## config.mk

```make
export PLATFORM = asap7
export DESIGN_NAME = shared_pipe_arb
export DESIGN_NICKNAME = d
export VERILOG_FILES = /design/src/rtl/shared_pipe_arb_pkg.sv /design/src/rtl/shared_pipe_arb_pipe_stage.sv /design/src/rtl/shared_pipe_arb.sv
export SDC_FILE = /design/constraint.sdc
export NUM_CORES = 1
export LEC_CHECK = 0
export BUFFER_PORTS_ARGS = -buffer_cell BUFx2_ASAP7_75t_R
export CAP_MARGIN = 20
export CORE_MARGIN = 1.5
export CORE_UTILIZATION = 28
export CORNER = TC
export CTS_BUF_LIST = BUFx4_ASAP7_75t_R BUFx8_ASAP7_75t_R BUFx16f_ASAP7_75t_R
export CTS_CLUSTER_DIAMETER = 8
export DETAILED_ROUTE_END_ITERATION = 6
export PLACE_DENSITY = 0.46
export SYNTH_ARGS = -nofsm -noshare
export SYNTH_HDL_FRONTEND = slang
export SYNTH_SLANG_ARGS = --single-unit
```

## constraint.sdc

```tcl
# times in ps, capacitances in fF
create_clock -name clk -period 190 [get_ports clk]
set_input_delay 19 -clock clk [delete_from_list [all_inputs] [get_ports clk]]
set_output_delay 19 -clock clk [all_outputs]
set_load 0.5 [all_outputs]
```

## src/rtl/shared_pipe_arb_pkg.sv

```systemverilog
// Shared definitions for the two-requester arbitrated pipeline:
// default sizing, the depth ceiling, the requester-id type and the
// round-robin pick used by the arbiter.
package shared_pipe_arb_pkg;

   // Default width of one data word.
   localparam int DATA_W_DEF = 8;

   // Default number of register stages in the shared pipeline.
   localparam int DEPTH_DEF  = 2;

   // Largest supported pipeline depth.
   localparam int DEPTH_MAX  = 8;

   // Identifies which requester a word came from (0 or 1).
   typedef logic req_id_t;

   // Round-robin winner between two requesters. A lone valid requester
   // always wins; on a tie the one that did not win last time is chosen.
   // With no valid requester the result is irrelevant and defaults to 0.
   function automatic req_id_t rr_pick(input logic    i_v0,
                                       input logic    i_v1,
                                       input req_id_t i_last);
      req_id_t w_win;
      if (i_v0 && i_v1) begin
         w_win = ~i_last;
      end else if (i_v1) begin
         w_win = 1'b1;
      end else begin
         w_win = 1'b0;
      end
      return w_win;
   endfunction

endpackage

```

## src/rtl/shared_pipe_arb_pipe_stage.sv

```systemverilog
// One stage of the shared pipeline: a valid bit plus the data word and
// its requester id. The valid bit has a synchronous clear that wins over
// the load enable; data and id carry no reset because they are only
// meaningful while valid is set.
module pipe_stage
   import shared_pipe_arb_pkg::*;
#(
   parameter int DATA_W = DATA_W_DEF
) (
   input  logic              clk,
   input  logic              i_clr,
   input  logic              i_load,
   input  logic              i_vld,
   input  logic [DATA_W-1:0] i_data,
   input  req_id_t           i_id,
   output logic              o_vld,
   output logic [DATA_W-1:0] o_data,
   output req_id_t           o_id
);

   logic              r_vld;
   logic [DATA_W-1:0] r_data;
   req_id_t           r_id;

   // Valid bit: cleared by reset, otherwise follows the upstream valid on load.
   always_ff @(posedge clk) begin
      if (i_clr) begin
         r_vld <= 1'b0;
      end else if (i_load) begin
         r_vld <= i_vld;
      end
   end

   // Payload: captured on every load, held while the pipeline stalls.
   always_ff @(posedge clk) begin
      if (i_load) begin
         r_data <= i_data;
         r_id   <= i_id;
      end
   end

   assign o_vld  = r_vld;
   assign o_data = r_data;
   assign o_id   = r_id;

endmodule

```

## src/rtl/shared_pipe_arb.sv

```systemverilog
// Two requesters share one DEPTH-stage pipeline. A round-robin arbiter
// picks which requester may load stage 0; the whole pipeline shifts in
// lock-step whenever the last stage is empty or being drained, and holds
// entirely otherwise (no bubble squeezing). Every word carries the index
// of the requester that sent it.
module shared_pipe_arb
   import shared_pipe_arb_pkg::*;
#(
   parameter int DATA_W = DATA_W_DEF,
   parameter int DEPTH  = DEPTH_DEF
) (
   input  logic              clk,
   input  logic              rst,
   input  logic              req0_valid,
   input  logic [DATA_W-1:0] req0_data,
   output logic              req0_ready,
   input  logic              req1_valid,
   input  logic [DATA_W-1:0] req1_data,
   output logic              req1_ready,
   output logic              out_valid,
   output logic [DATA_W-1:0] out_data,
   output req_id_t           out_id,
   input  logic              out_ready,
   output logic              busy
);

   // Requester that won the most recent transfer; a tie goes to the other one.
   req_id_t           r_last_grant;

   // Stage outputs.
   logic [DEPTH-1:0]  w_stg_vld;
   logic [DATA_W-1:0] w_stg_data [DEPTH];
   req_id_t           w_stg_id   [DEPTH];

   // Stage inputs: stage 0 from the arbiter, stage N+1 from stage N.
   logic [DEPTH-1:0]  w_in_vld;
   logic [DATA_W-1:0] w_in_data  [DEPTH];
   req_id_t           w_in_id    [DEPTH];

   logic              w_last_vld;
   logic              w_advance;
   req_id_t           w_grant;
   logic              w_rdy0;
   logic              w_rdy1;
   logic              w_xfer;
   logic [DATA_W-1:0] w_grant_data;

   // The pipeline moves only as a whole: when the output slot is free or
   // is being consumed this cycle.
   assign w_last_vld = w_stg_vld[DEPTH-1];
   assign w_advance  = !w_last_vld || out_ready;

   // The grant is decided from the current valids alone; readiness then
   // qualifies it with advance, so a stalled pipe grants nothing and the
   // round-robin pointer stays put.
   assign w_grant = rr_pick(req0_valid, req1_valid, r_last_grant);

   // Reset suppresses both readies so no word can slip in on a reset edge.
   assign w_rdy0 = !rst && w_advance && (w_grant == 1'b0) && req0_valid;
   assign w_rdy1 = !rst && w_advance && (w_grant == 1'b1) && req1_valid;
   assign w_xfer = w_rdy0 || w_rdy1;

   assign w_grant_data = (w_grant == 1'b1) ? req1_data : req0_data;

   // Round-robin pointer: moves to the winner only when a word is accepted.
   always_ff @(posedge clk) begin
      if (rst) begin
         r_last_grant <= 1'b1;
      end else if (w_xfer) begin
         r_last_grant <= w_grant;
      end
   end

   // Stage 0 takes the granted word, or a bubble when nothing transferred.
   assign w_in_vld[0]  = w_xfer;
   assign w_in_data[0] = w_grant_data;
   assign w_in_id[0]   = w_grant;

   for (genvar gi = 0; gi < DEPTH; gi++) begin : g_stage
      if (gi > 0) begin : g_chain
         assign w_in_vld[gi]  = w_stg_vld[gi-1];
         assign w_in_data[gi] = w_stg_data[gi-1];
         assign w_in_id[gi]   = w_stg_id[gi-1];
      end

      pipe_stage #(
         .DATA_W (DATA_W)
      ) u_stage (
         .clk    (clk),
         .i_clr  (rst),
         .i_load (w_advance),
         .i_vld  (w_in_vld[gi]),
         .i_data (w_in_data[gi]),
         .i_id   (w_in_id[gi]),
         .o_vld  (w_stg_vld[gi]),
         .o_data (w_stg_data[gi]),
         .o_id   (w_stg_id[gi])
      );
   end

   // Status outputs are masked by reset so they read 0 in the reset cycle
   // itself, not only after the clearing edge.
   assign req0_ready = w_rdy0;
   assign req1_ready = w_rdy1;
   assign out_valid  = w_last_vld && !rst;
   assign out_data   = w_stg_data[DEPTH-1];
   assign out_id     = w_stg_id[DEPTH-1];
   assign busy       = (|w_stg_vld) && !rst;

endmodule
```

* Word-level counts from Yosys, hierarchy flattened
Index checks and enable logic that the tools add are counted.
** Storage, ports and cells
- Flip-flop bits (word level) :: 21
- Bits in latches :: 0
- RAM bits :: 0
- Bits in read-only memories :: 0
- Input bits :: 21
- Output and inout bits :: 13
- Word-level logic and storage cells :: 25
- Memories :: 0
** Cells by class
- Add/sub/neg operators :: 0
- $mul :: 0
- Div/mod/pow operators :: 0
- Order comparisons :: 0
- Equality and inequality tests :: 0
- Shift operators :: 0
- Muxes and demuxes :: 3
- Bitwise logic cells :: 2
- Reductions and logical operators :: 13
** Operators by type and width (count)
- logical AND 1 bit :: 8
- 2-to-1 mux 8 bit :: 1
- zero test 1 bit :: 2
- logical OR 1 bit :: 2
- 2-to-1 mux 1 bit :: 2
- NOT 1 bit :: 2
- OR reduction 2 bit :: 1

* Longest topological paths before layout
Gate-level depths: netlist of the first run.
- Word-level depth :: 6
- Gate-level depth with buffers :: 5
- Depth with buffers taken out :: 3

* Hierarchy
Synthesis of the first run repeated with hierarchy kept, for this count alone.
** Unflattened totals
- Cell total of the unflattened synthesis :: 123
- Area total of the unflattened synthesis :: 14.711 sq um
** By module, submodules not included
- pipe_stage :: times used 2, cells each 43, area each 5.438 sq um, seq. area each 2.916 sq um
- shared_pipe_arb :: times used 1, cells each 37, area each 3.835 sq um, seq. area each 0.292 sq um

* Worst setup path before layout of the first run
No wires, ideal clock.
- Path kind :: reg2reg
- From :: register g_stage[1].u_stage.r_vld
- To :: register g_stage[0].u_stage.r_data[0]
- Setup time :: 20.2 ps
- Arrival :: 154.7 ps
- Data required time :: 169.8 ps
- Setup slack :: 15.1 ps
- Cell stages (with the launch flop) :: 5
- Path buffers :: 1
- Period minus slack after synthesis :: 174.9 ps
- Cells stage by stage :: DFFHQNx1 BUFx6f OA21x2 OA211x2 AO211x2
** Between the ends
- Word-level cells in the longest chain between the ends :: 2
** Ends and longest elaborated chain
- start: declaration :: line shared_pipe_arb_pipe_stage.sv:21 : logic r_vld;
- start signal: assignment :: line shared_pipe_arb_pipe_stage.sv:30 : r_vld <= i_vld;
- zero test 1 bit :: line shared_pipe_arb.sv:51 : assign w_advance = !w_last_vld || out_ready;
- logical OR 1 bit :: line shared_pipe_arb.sv:51
- end signal: assignment :: line shared_pipe_arb_pipe_stage.sv:37 : r_data <= i_data;
- end: declaration :: line shared_pipe_arb_pipe_stage.sv:22 : logic [DATA_W-1:0] r_data;
No other way between the ends.
A chain may end at the register's enable or synchronous reset.

* Worst setup path after layout of the first run
- From :: register g_stage[1].u_stage.r_vld
- To :: output req0_ready
** Between the ends
- Word-level cells in the longest chain between the ends :: 5
** Ends and longest elaborated chain
- zero test 1 bit :: line shared_pipe_arb.sv:51
- logical OR 1 bit :: line shared_pipe_arb.sv:51
- logical AND 1 bit (3 in a row) :: line shared_pipe_arb.sv:59 : assign w_rdy0 = !rst && w_advance && (w_grant == 1'b0) && req0_valid;
- end: declaration :: line shared_pipe_arb.sv:16 : output logic req0_ready,
No other way between the ends.

==> run metrics, run 1 <==
status=complete, but fails checks; failing checks=setup timing; worst skew pair latency=52 ps; warnings from Yosys=1; wl on M2=148 um; Internal=246 uW; Die W=~11 um; share of post-route cells with drive strength above 1=64.0%; hold crit path type=input pin to flop; sequential share of power=48.2%; # H-tree levels=1; R2R Path Start=g_stage[1].u_stage.o_vld; path type of the worst setup path=flop to output pin; first-pass GRT wire length=roughly 520 um; num ports=34; Syn Nets=around 140; Fin Setup TNS=-124 ps; vias in the first global route=1110; flops & latches, synth=21; CP Data Required Time=171 ps; largest net degree at the start of global routing=18; f_max=4700 MHz; placed instance count=200; Placeable Area=55.5 um^2; Commonest cells post-synth=21 x DFFHQNx1, 19 x OA21x2, 12 x INVx1; root buffer cell=BUFx4; FP Rows=27; Psw=between 80 and 90 uW; DIE HEIGHT=10.7 um; setup ws final=-22.7 ps; worst r2r path cells=5; pre-CTS setup slack=2.07 ps; post-synthesis sequential area ratio=37.1%; clock-pin slew on the worst setup and hold paths=24 ps; total chip power=332 uW; Critical Path AT=194 ps; Worst-Margin Slew=40.5 ps; cells after synthesis=115; Initial Util=29.7%; routability cong.=0.494; area of the mapped netlist=about 17 um^2; Via-to-Cell Ratio=about 5.2; ranking of synthesized cells by area=DFFHQNx1 37%, OA21x2 12%, AO211x2 11%; reg2reg end=g_stage[0].u_stage.o_data[7]; post-synth top area cell=DFFHQNx1; RSZ-0062 raised after global routing=yes; DP Area=20.1 um^2; crit path launch=g_stage[1].u_stage.o_vld; drt drc=0; period utilization=112%; TritonCTS Sinks=21; min cycle time layout=213 ps; Max Cap Viol=0; Comb pwr share=28.0%; Setup crit end kind=output pin; DR pass1 iterations=2; global-route usage over all layers=3.67%; Area Overhead vs Synth=31.6%; DRT iter0 DRCs=20; Final Hold Fails=0; post-DR wirelength/cell=1.53 um; hold_ws=about 5.2 ps; Worst R2R Setup Slack=-7 ps; Top FF cell, synth=DFFHQNx1; worst setup path end=req0_ready; Total Routed Length=around 330 um; most frequent cell after synthesis=DFFHQNx1; clk_skew=around 2.3 ps; post-synthesis average cell area=0.144 um^2; DP HPWL=~230 um; Sw Share=25.9%; final net count=183; Critical Path Start Type=flop; Num CTS Buffers=3; CP max FO=4; peak supply drop=approximately 3.1 mV; die area=114 um^2; Post-Layout Cell Count=about 220; Vias=1119; M4 routed WL=26 um; number of I/O port buffers=33; P_leak=18.2 nW; setup violators final=12; GR Overflow Total=0; top cell type's share of synthesized area=37.1%; TritonCTS clock tree=built; distinct cell type count after synthesis=23; CTS Buffer Depth=2; final instance area=approximately 22 um^2; worst relative slew slack=87.3%; post-layout util=39.1%; ys async rst share=0%; clock power share=23.8%; power per cell area=15300 nW/um^2; number of antenna repair diodes=0; DR WL M3=137 um; FILL cells=~290; Post-DRT Antenna Nets=0; count of pins over their slew limit=0
==> worst min path at each step <==
stage | from | endpoint | cells past startpoint | slack, ps
final | req0_valid | r_last_grant | 3 | 5
after global routing | req0_valid | r_last_grant | 3 | 4
after CTS | req0_valid | r_last_grant | 3 | 4
after detailed placement | rst | r_last_grant | 2 | 55
after global placement | rst | r_last_grant | 2 | 55
after floorplan | rst | r_last_grant | 1 | 32
==> state kept, by name (all words and copies together) (netlist names) <==
register,flops
g_stage.u_stage.o_data,16
g_stage.u_stage.o_id,2
g_stage.u_stage.o_vld,2
r_last_grant,1
==> critical path, stage by stage (launching register included) <==
cell,delay (ps)
DFFHQNx1,63
OR2x6,29
AND4x2,32
BUFx3,17
==> layout by cell type (no fill, tap or decap), types with 2 or more instances in the layout <==
cell type / n
AND2x4: 7
OA211x2: 9
NOR2x1: 10
BUFx2: 30
BUFx3: 15
DFFHQNx1: 21
AO211x2: 8
OR2x6: 2
INVx1: 12
BUFx4: 4
OA21x2: 19
BUFx6f: 3
NAND2x1: 10
==> layer usage <==
metal | GRT usage (%) | share of wire, %
M2 | 8.61 | 45
M3 | 6.44 | 42
M4 | 1.61 | 7.9
M5 | 1.33 | 4.9
M6 | 0 | 0
M7 | 0 | 0
==> cell type report <==
| cell class | count | area [um^2] | area share [%] |
|---|---|---|---|
| flip-flops and latches | 21 | 6.12 | 28.2 |
| repair buffers | 49 | 4.05 | 18.7 |
| well taps | 54 | 1.57 | 7.25 |
| clock buffers | 4 | 0.408 | 1.88 |
| inverters | 13 | 0.583 | 2.68 |
| multi-input cells | 74 | 8.98 | 41.3 |
==> power by group through the flow <==
stage | Combinational (mW) | Sequential [mW] | Clock, mW
after floorplan | 0.0636 | 0.164 | 0
after global placement | 0.0842 | 0.165 | 0
after detailed placement | 0.0846 | 0.165 | 0
after CTS | 0.0932 | 0.160 | 0.0817
after global routing | 0.0982 | 0.161 | 0.0848
final | 0.0931 | 0.160 | 0.0791
==> cells by family after synthesis <==
| group | share of synthesized area [%] |
|---|---|
| flops | 37.1 |
| buf+inv | 9.89 |
| simple gates | 20.7 |
| compound gates | 32.3 |
==> what timing repair did <==
item | in CTS | in global routing
hold endpoints to repair | 2 | 0
gates resized for setup | 9 | 3
hold buffers | 1 | 0
setup buffers | 7 | 2
endpoints found under the setup margin | 4 | 21
gates cloned | 2 | 0
pin swaps | 16 | 3
Note: power is estimated with default switching activity, not from simulation.
==> run 2, diff against run 1 <==
ABC_AREA = 1   (was unset)
PLACE_DENSITY = 0.47   (was 0.46)
SETUP_SLACK_MARGIN = 10.0   (was unset)
==> run 2 against run 1 <==
  * The flow still finishes with violations (setup timing)
  * Count of clock-buffer cells in the layout decreased by 1
  * Die area decreased by 11%
  * Synthesized cell count decreased by 3.5%
  * Setup slack got worse by 8.8 ps
  * Routed wire length decreased by 13%
  * Synthesized area decreased by 14%
  * Clock skew decreased by 0.057 ps
  * Clock power decreased by 8.7%
  * Core utilization increased by 5.5 points
  * Combinational power decreased by 19%
  * Critical path depth increased by 2
  * Via count decreased by 2.0%
  * Largest power group unchanged
  * Highest routed layer unchanged
==> run metrics, run 2 <==
most frequent cells in the layout=48 x BUFx2, 21 x DFFHQNx1, 20 x AOI21x1, 14 x INVx1 (was 30 x BUFx2, 21 x DFFHQNx1, 19 x OA21x2, 15 x BUFx3, 12 x INVx1); post-DR wirelength/cell=1.27 um (was 1.53 um); num ports=34 (unchanged); largest net degree at the start of global routing=17 (was 18); number of I/O port buffers=33 (unchanged); failing checks=setup timing (unchanged); period utilization=117% (was 112%); Placeable Area=47.7 um^2 (was 55.5 um^2); GR Overflow Total=0 (unchanged); crit path launch=g_stage[1].u_stage.o_vld (unchanged); cell family with most CP delay=flip-flops (unchanged); f_max=4510 MHz (was 4700 MHz); CTS Buffer Depth=2 (unchanged); clock-pin slew on the worst setup and hold paths=24 ps (about the same); post-synth top area cell=DFFHQNx1 (unchanged); Max Cap Viol=0 (unchanged); Worst-Margin Slew=36.6 ps (was 40.5 ps); worst min-delay path startpoint=req1_data[7] (was req0_valid); Critical Path Start Type=flop (unchanged); Post-Layout Cell Count=226 (was 215); crit-path cells=BUFx3 -> INVx2 -> AOI21x1 -> AND2x2 -> BUFx3 (was OR2x6 -> AND4x2 -> BUFx3); Setup crit end kind=output pin (unchanged); CP Data Required Time=171 ps (about the same); top cell type's share of synthesized area=43.4% (was 37.1%); cells after synthesis=111 (was 115); drt drc=0 (unchanged); first-pass GRT wire length=461 um (was 521 um); FILL cells=246 (was 285); placed instance count=196 (was 200); R2R Path Start=g_stage[1].u_stage.o_vld (unchanged); Total Routed Length=287 um (was 328 um); CP max FO=2 (was 4); setup ws final=-31.5 ps (was -22.7 ps); ys async rst share=0% (unchanged); most frequent cell after synthesis=DFFHQNx1 (unchanged); P_leak=19.9 nW (was 18.2 nW); root buffer cell=BUFx4 (unchanged); Sw Share=27.1% (was 25.9%); flops & latches, synth=21 (unchanged); worst relative slew slack=88.6% (was 87.3%); routability cong.=0.480 (was 0.494); post-synthesis sequential area ratio=43.4% (was 37.1%); Top FF cell, synth=DFFHQNx1 (unchanged); crit-path max cell delay=65 ps (was 63 ps); Internal=220 uW (was 246 uW); post-synthesis average cell area=0.127 um^2 (was 0.144 um^2); vias in the first global route=1136 (was 1110); max reg flops=16 (unchanged); reg2reg end=g_stage[0].u_stage.o_vld (was g_stage[0].u_stage.o_data[7]); CP bufs+invs=3 (was 1); global-route usage over all layers=3.58% (was 3.67%); clk_skew=2.24 ps (was 2.29 ps); # H-tree levels=1 (unchanged); worst r2r path cells=7 (was 5); Vias=1097 (was 1119); DRT iter0 DRCs=0 (was 20); hold path cells=4 (was 3); Critical Path AT=203 ps (was 194 ps); count of pins over their slew limit=0 (unchanged); DR pass1 iterations=1 (was 2); warnings from Yosys=1 (unchanged); clock power share=24.0% (was 23.8%); share of post-route cells with drive strength above 1=48.3% (was 64.0%); sequential share of power=51.1% (was 48.2%); final net count=198 (was 183); Post-DRT Antenna Nets=0 (unchanged); path type of the worst setup path=flop to output pin (unchanged); min cycle time layout=222 ps (was 213 ps); most common cell after layout, fill and taps aside=BUFx2 (unchanged); Num CTS Buffers=3 (unchanged); FP Rows=25 (was 27); number of antenna repair diodes=0 (unchanged); hold crit path type=input pin to flop (unchanged); Via-to-Cell Ratio=4.85 (was 5.20); DP HPWL=217 um (was 231 um); DIE HEIGHT=10.1 um (was 10.7 um); setup violators final=4 (was 12); ranking of synthesized cells by area=DFFHQNx1 43%, AOI21x1 17%, AO21x1 7.4% (was DFFHQNx1 37%, OA21x2 12%, AO211x2 11%); TritonCTS clock tree=built (unchanged); peak supply drop=3.27 mV (was 3.12 mV); Initial Util=29.6% (was 29.7%); worst setup path end=req1_ready (was req0_ready); RSZ-0062 raised after global routing=yes (unchanged); Comb pwr share=24.9% (was 28.0%); Die W=10.1 um (was 10.7 um); Commonest cells post-synth=21 x DFFHQNx1, 20 x AOI21x1, 15 x INVx1 (was 21 x DFFHQNx1, 19 x OA21x2, 12 x INVx1); worst skew pair latency=52 ps (about the same); distinct cell type count after synthesis=16 (was 23); post-layout util=44.6% (was 39.1%); Final Hold Fails=0 (unchanged); Worst R2R Setup Slack=13 ps (was -7 ps); CP max stage cell=DFFHQNx1 (unchanged); Area Overhead vs Synth=50.9% (was 31.6%); WP depth=5 (was 3); cell repeated most along the worst path=BUFx3; hold_ws=2.60 ps (was 5.23 ps); Syn Nets=132 (was 136); status=complete, but fails checks (unchanged); power per cell area=14100 nW/um^2 (was 15300 nW/um^2); Psw=81.6 uW (was 86.0 uW); DP Area=18.1 um^2 (was 20.1 um^2); TritonCTS Sinks=21 (unchanged); final instance area=21.3 um^2 (was 21.7 um^2); area of the mapped netlist=14.1 um^2 (was 16.5 um^2); die area=102 um^2 (was 114 um^2)
## run 2: changes by cell type in the layout (fill, tap and decap cells not counted), moves of 3 or more
cell     before  now
BUFx12f       0    3
BUFx2        30   48
AND2x2        1    7
AOI21x1       1   20
BUFx3        15   12
OA21x2       19    1
AO211x2       8    0
AND2x4        7    2
AO21x1        1   12
OA211x2       9    0
## run 2: layer usage
| layer | part of all wire [%] | wire length (um) | GRT usage, % | vias to the layer above |
|---|---|---|---|---|
| M7 | 0 | 0 | 0 | - |
| M6 | 0 | 0 | 0 | 0 |
| M5 | 7.0 | 20 | 1.96 | 0 |
| M4 | 8.4 | 24 | 2.01 | 17 |
| M3 | 42 | 120 | 6.28 | 40 |
| M2 | 42 | 120 | 7.40 | 563 |
| M1 | - | - | - | 477 |
## run 2: worst min-delay path by stage
stage                                   endpoint  slack, ps
floorplan           g_stage[0].u_stage.o_data[2]         27
global placement        g_stage[0].u_stage.o_vld         43
detailed placement      g_stage[0].u_stage.o_vld         44
CTS                 g_stage[0].u_stage.o_data[3]          3
global route        g_stage[0].u_stage.o_data[7]          3
finish              g_stage[0].u_stage.o_data[7]          3
## run 2: worst min-delay path: stages
cell and delay (ps):
BUFx2 15, BUFx2 18, AOI21x1 11, AOI21x1 9
## run 2: repair_timing
action                                  in CTS  in global routing
hold buffers                                19                  0
endpoints found under the hold margin       10                  0
endpoints found under the setup margin       4                 14
setup buffers                                3                  4
gates resized for setup                      9                 10
pin swaps                                    3                  2
gates cloned                                 0                  1
## run 2: logic make-up (layout without fill, tap and decap cells)
| family | after synthesis | count (layout) | synth area share [%] |
|---|---|---|---|
| flops | 21 | 21 | 43.4 |
| compound gates | 35 | 35 | 26.3 |
| simple gates | 33 | 33 | 21.0 |
| buf+inv | 22 | 87 | 9.30 |
## run 2: cell type report
class	instances	area (um^2)	area share (%)
Clock buffer	3	0.306	1.44
Clock inverter	1	0.0583	0.274
Inverter	17	0.816	3.83
Multi-Input combinational cell	68	6.79	31.9
Sequential cell	21	6.12	28.7
Tap cell	50	1.46	6.84
Timing Repair Buffer	66	5.74	27.0
## run 2: through the flow
step | setup WS, ps | power (mW) | setup TNS, ps
2_1_floorplan | 14.1 | 0.199 | 0
3_5_place_dp | 13.6 | 0.222 | 0
6_report | -31.5 | 0.301 | -110
4_1_cts | -33.4 | 0.300 | -117
3_3_place_gp | 18.4 | 0.222 | 0
5_1_grt | -37.6 | 0.312 | -132
## run 2: power by group through the flow
stage | combinational [mW] | clock, mW | sequential (mW)
after floorplan | 0.0402 | 0 | 0.158
after global placement | 0.0627 | 0 | 0.159
after detailed placement | 0.0631 | 0 | 0.159
after CTS | 0.0723 | 0.0738 | 0.154
after global routing | 0.0799 | 0.0769 | 0.155
final | 0.0750 | 0.0722 | 0.154
==> run 3, diff against run 2 <==
--- a/config.mk
+++ b/config.mk
@@ -8,12 +8,11 @@
 export ABC_AREA = 1
 export BUFFER_PORTS_ARGS = -buffer_cell BUFx2_ASAP7_75t_R
-export CAP_MARGIN = 20
 export CORE_MARGIN = 1.5
-export CORE_UTILIZATION = 28
+export CORE_UTILIZATION = 40
 export CORNER = TC
 export CTS_BUF_LIST = BUFx4_ASAP7_75t_R BUFx8_ASAP7_75t_R BUFx16f_ASAP7_75t_R
 export CTS_CLUSTER_DIAMETER = 8
 export DETAILED_ROUTE_END_ITERATION = 6
-export PLACE_DENSITY = 0.47
+export PLACE_DENSITY = 0.63
 export SETUP_SLACK_MARGIN = 10.0
 export SYNTH_ARGS = -nofsm -noshare
==> constraint.sdc (replaced) <==
# times in ps, capacitances in fF
create_clock -name clk -period 190 [get_ports clk]
set_input_delay 38 -clock clk [delete_from_list [all_inputs] [get_ports clk]]
set_output_delay 38 -clock clk [all_outputs]
set_load 0.5 [all_outputs]
==> run 3 against run 2 <==
  * The flow still finishes with violations (setup timing)
  * First-iteration DRC count increased by 16
  * Design area decreased by 11%
  * Non-clock buffer count decreased by 22
  * Final cell count decreased by 13%
  * Clock skew decreased by 0.20 ps
  * Register-to-register slack got worse by 9 ps
  * Die area decreased by 22%
  * Sequential share of layout area increased by 3.4 points
  * Clock power increased by 7.3%
  * Count of clock-buffer cells in the layout increased by 1
==> run metrics, run 3 (synthesis gave the netlist of run 2 again) <==
status=complete, but fails checks (unchanged); failing checks=setup timing (unchanged); cell family with most CP delay=flip-flops (unchanged); WP depth=4 (was 5); Sw Share=25.6% (was 27.1%); count of pins over their slew limit=0 (unchanged); CTS Buffer Depth=2 (unchanged); power per cell area=15700 nW/um^2 (was 14100 nW/um^2); Num CTS Buffers=3 (unchanged); clk_skew=2.03 ps (was 2.24 ps); DIE HEIGHT=8.94 um (was 10.1 um); post-layout util=57.0% (was 44.6%); crit-path cells=NOR2x2 -> INVx2 -> AND3x2 -> BUFx3 (was BUFx3 -> INVx2 -> AOI21x1 -> AND2x2 -> BUFx3); worst relative slew slack=85.5% (was 88.6%); DRT iter0 DRCs=16 (was 0); hold path cells=2 (was 4); worst r2r path cells=5 (was 7); share of post-route cells with drive strength above 1=40.3% (was 48.3%); most common cell after layout, fill and taps aside=BUFx2 (unchanged); Placeable Area=33.4 um^2 (was 47.7 um^2); post-DR wirelength/cell=1.30 um (was 1.27 um); Internal=222 uW (was 220 uW); Post-DRT Antenna Nets=0 (unchanged); DP Area=17.9 um^2 (was 18.1 um^2); CP Data Required Time=152 ps (was 171 ps); crit path launch=g_stage[1].u_stage.o_vld (unchanged); pre-CTS setup slack=8.27 ps (was 13.6 ps); DR WL M3=125 um (was 120 um); Hold-fix buffers, CTS=0 (was 19); Via-to-Cell Ratio=5.17 (was 4.85); Vias=1013 (was 1097); TritonCTS Sinks=21 (unchanged); TritonCTS clock tree=built (unchanged); CP max FO=3 (was 2); wl on M2=87 um (was 120 um); CP max stage cell=DFFHQNx1 (unchanged); Area Overhead vs Synth=34.8% (was 50.9%); max reg flops=16 (unchanged); setup ws final=-41.6 ps (was -31.5 ps); root buffer cell=BUFx4 (unchanged); number of I/O port buffers=33 (unchanged); min cycle time layout=232 ps (was 222 ps); number of antenna repair diodes=0 (unchanged); Comb pwr share=22.7% (was 24.9%); Post-Layout Cell Count=196 (was 226); Final Hold Fails=0 (unchanged); total chip power=299 uW (was 301 uW); DR pass1 iterations=2 (was 1); Critical Path AT=194 ps (was 203 ps); period utilization=122% (was 117%); largest net degree at the start of global routing=19 (was 17); first-pass GRT wire length=427 um (was 461 um); most frequent cells in the layout=27 x BUFx2, 21 x DFFHQNx1, 20 x AOI21x1, 15 x INVx1, 15 x BUFx3 (was 48 x BUFx2, 21 x DFFHQNx1, 20 x AOI21x1, 14 x INVx1); Max Cap Viol=0 (unchanged); FP Rows=21 (was 25); hold crit path type=input pin to flop (unchanged); f_max=4320 MHz (was 4510 MHz); Worst-Margin Slew=46.6 ps (was 36.6 ps); routability cong.=0.517 (was 0.480); clock power share=25.9% (was 24.0%); placed instance count=187 (was 196); worst setup path end=req0_ready (was req1_ready); R2R Path Start=g_stage[1].u_stage.o_vld (unchanged); final net count=176 (was 198); busiest grt layer=M3 (was M2); Initial Util=42.3% (was 29.6%); RSZ-0062 raised after global routing=yes (unchanged); P_leak=16.8 nW (was 19.9 nW); vias in the first global route=1037 (was 1136); Total Routed Length=255 um (was 287 um); CP bufs+invs=2 (was 3); GR Util M2=7.43% (was 7.40%); Critical Path Start Type=flop (unchanged); hold_ws=3.59 ps (was 2.60 ps); worst min-delay path startpoint=rst (was req1_data[7]); M4 usage in global routing=2.29% (was 2.01%); peak supply drop=8.02 mV (was 3.27 mV); final instance area=19.0 um^2 (was 21.3 um^2); setup violators final=4 (unchanged); die area=79.9 um^2 (was 102 um^2); GR Overflow Total=0 (unchanged); Die W=8.94 um (was 10.1 um); num ports=34 (unchanged); sequential share of power=51.4% (was 51.1%); DP HPWL=201 um (was 217 um); M4 routed WL=20 um (was 24 um); global-route usage over all layers=4.22% (was 3.58%); M3 Use GR=8.39% (was 6.28%); drt drc=0 (unchanged); Fin Setup TNS=-133 ps (was -110 ps); reg2reg end=g_stage[0].u_stage.o_data[4] (was g_stage[0].u_stage.o_vld); clock-pin slew on the worst setup and hold paths=23 ps (was 24 ps); crit-path max cell delay=70 ps (was 65 ps); # H-tree levels=1 (unchanged); Worst R2R Setup Slack=3 ps (was 13 ps); path type of the worst setup path=flop to output pin (unchanged); Psw=76.7 uW (was 81.6 uW); worst skew pair latency=52 ps (about the same); Setup crit end kind=output pin (unchanged)
run 3: changes by cell type in the layout (fill, tap and decap cells not counted), sizes merged:
| cell | change |
|---|---|
| INV | -1 |
| BUF | -21 |
run 3: area by class of cell:
type / instances / area, um^2
Clock buffer: 4 / 0.408
Timing Repair Buffer: 44 / 3.81
Multi-Input combinational cell: 68 / 6.68
Inverter: 17 / 0.787
Sequential cell: 21 / 6.12
Tap cell: 42 / 1.22
Fill cell: 187 / 14.3
run 3: metal layers:
layer	up-vias	part of all wire [%]
M3	46	49
M2	510	34
M4	25	7.8
M7	-	0
M6	0	0
M1	432	-
M5	0	8.2
run 3: worst min path at each step:
stage / end
floorplan: g_stage[0].u_stage.o_data[2]
global placement: g_stage[0].u_stage.o_vld
detailed placement: g_stage[0].u_stage.o_vld
CTS: g_stage[0].u_stage.o_vld
global route: g_stage[0].u_stage.o_vld
finish: g_stage[0].u_stage.o_vld
run 3: timing repair:
action / in CTS / in global routing
gates resized for setup: 4 / 4
pin swaps: 3 / 0
setup buffers: 2 / 3
endpoints found under the setup margin: 4 / 26
run 3: power groups by stage:
| stage | Combinational [mW] | Sequential, mW | Clock (mW) |
|---|---|---|---|
| 2_1_floorplan | 0.0407 | 0.158 | 0 |
| 3_3_place_gp | 0.0618 | 0.159 | 0 |
| 3_5_place_dp | 0.0625 | 0.159 | 0 |
| 4_1_cts | 0.0641 | 0.154 | 0.0796 |
| 5_1_grt | 0.0718 | 0.155 | 0.0836 |
| 6_report | 0.0678 | 0.154 | 0.0775 |
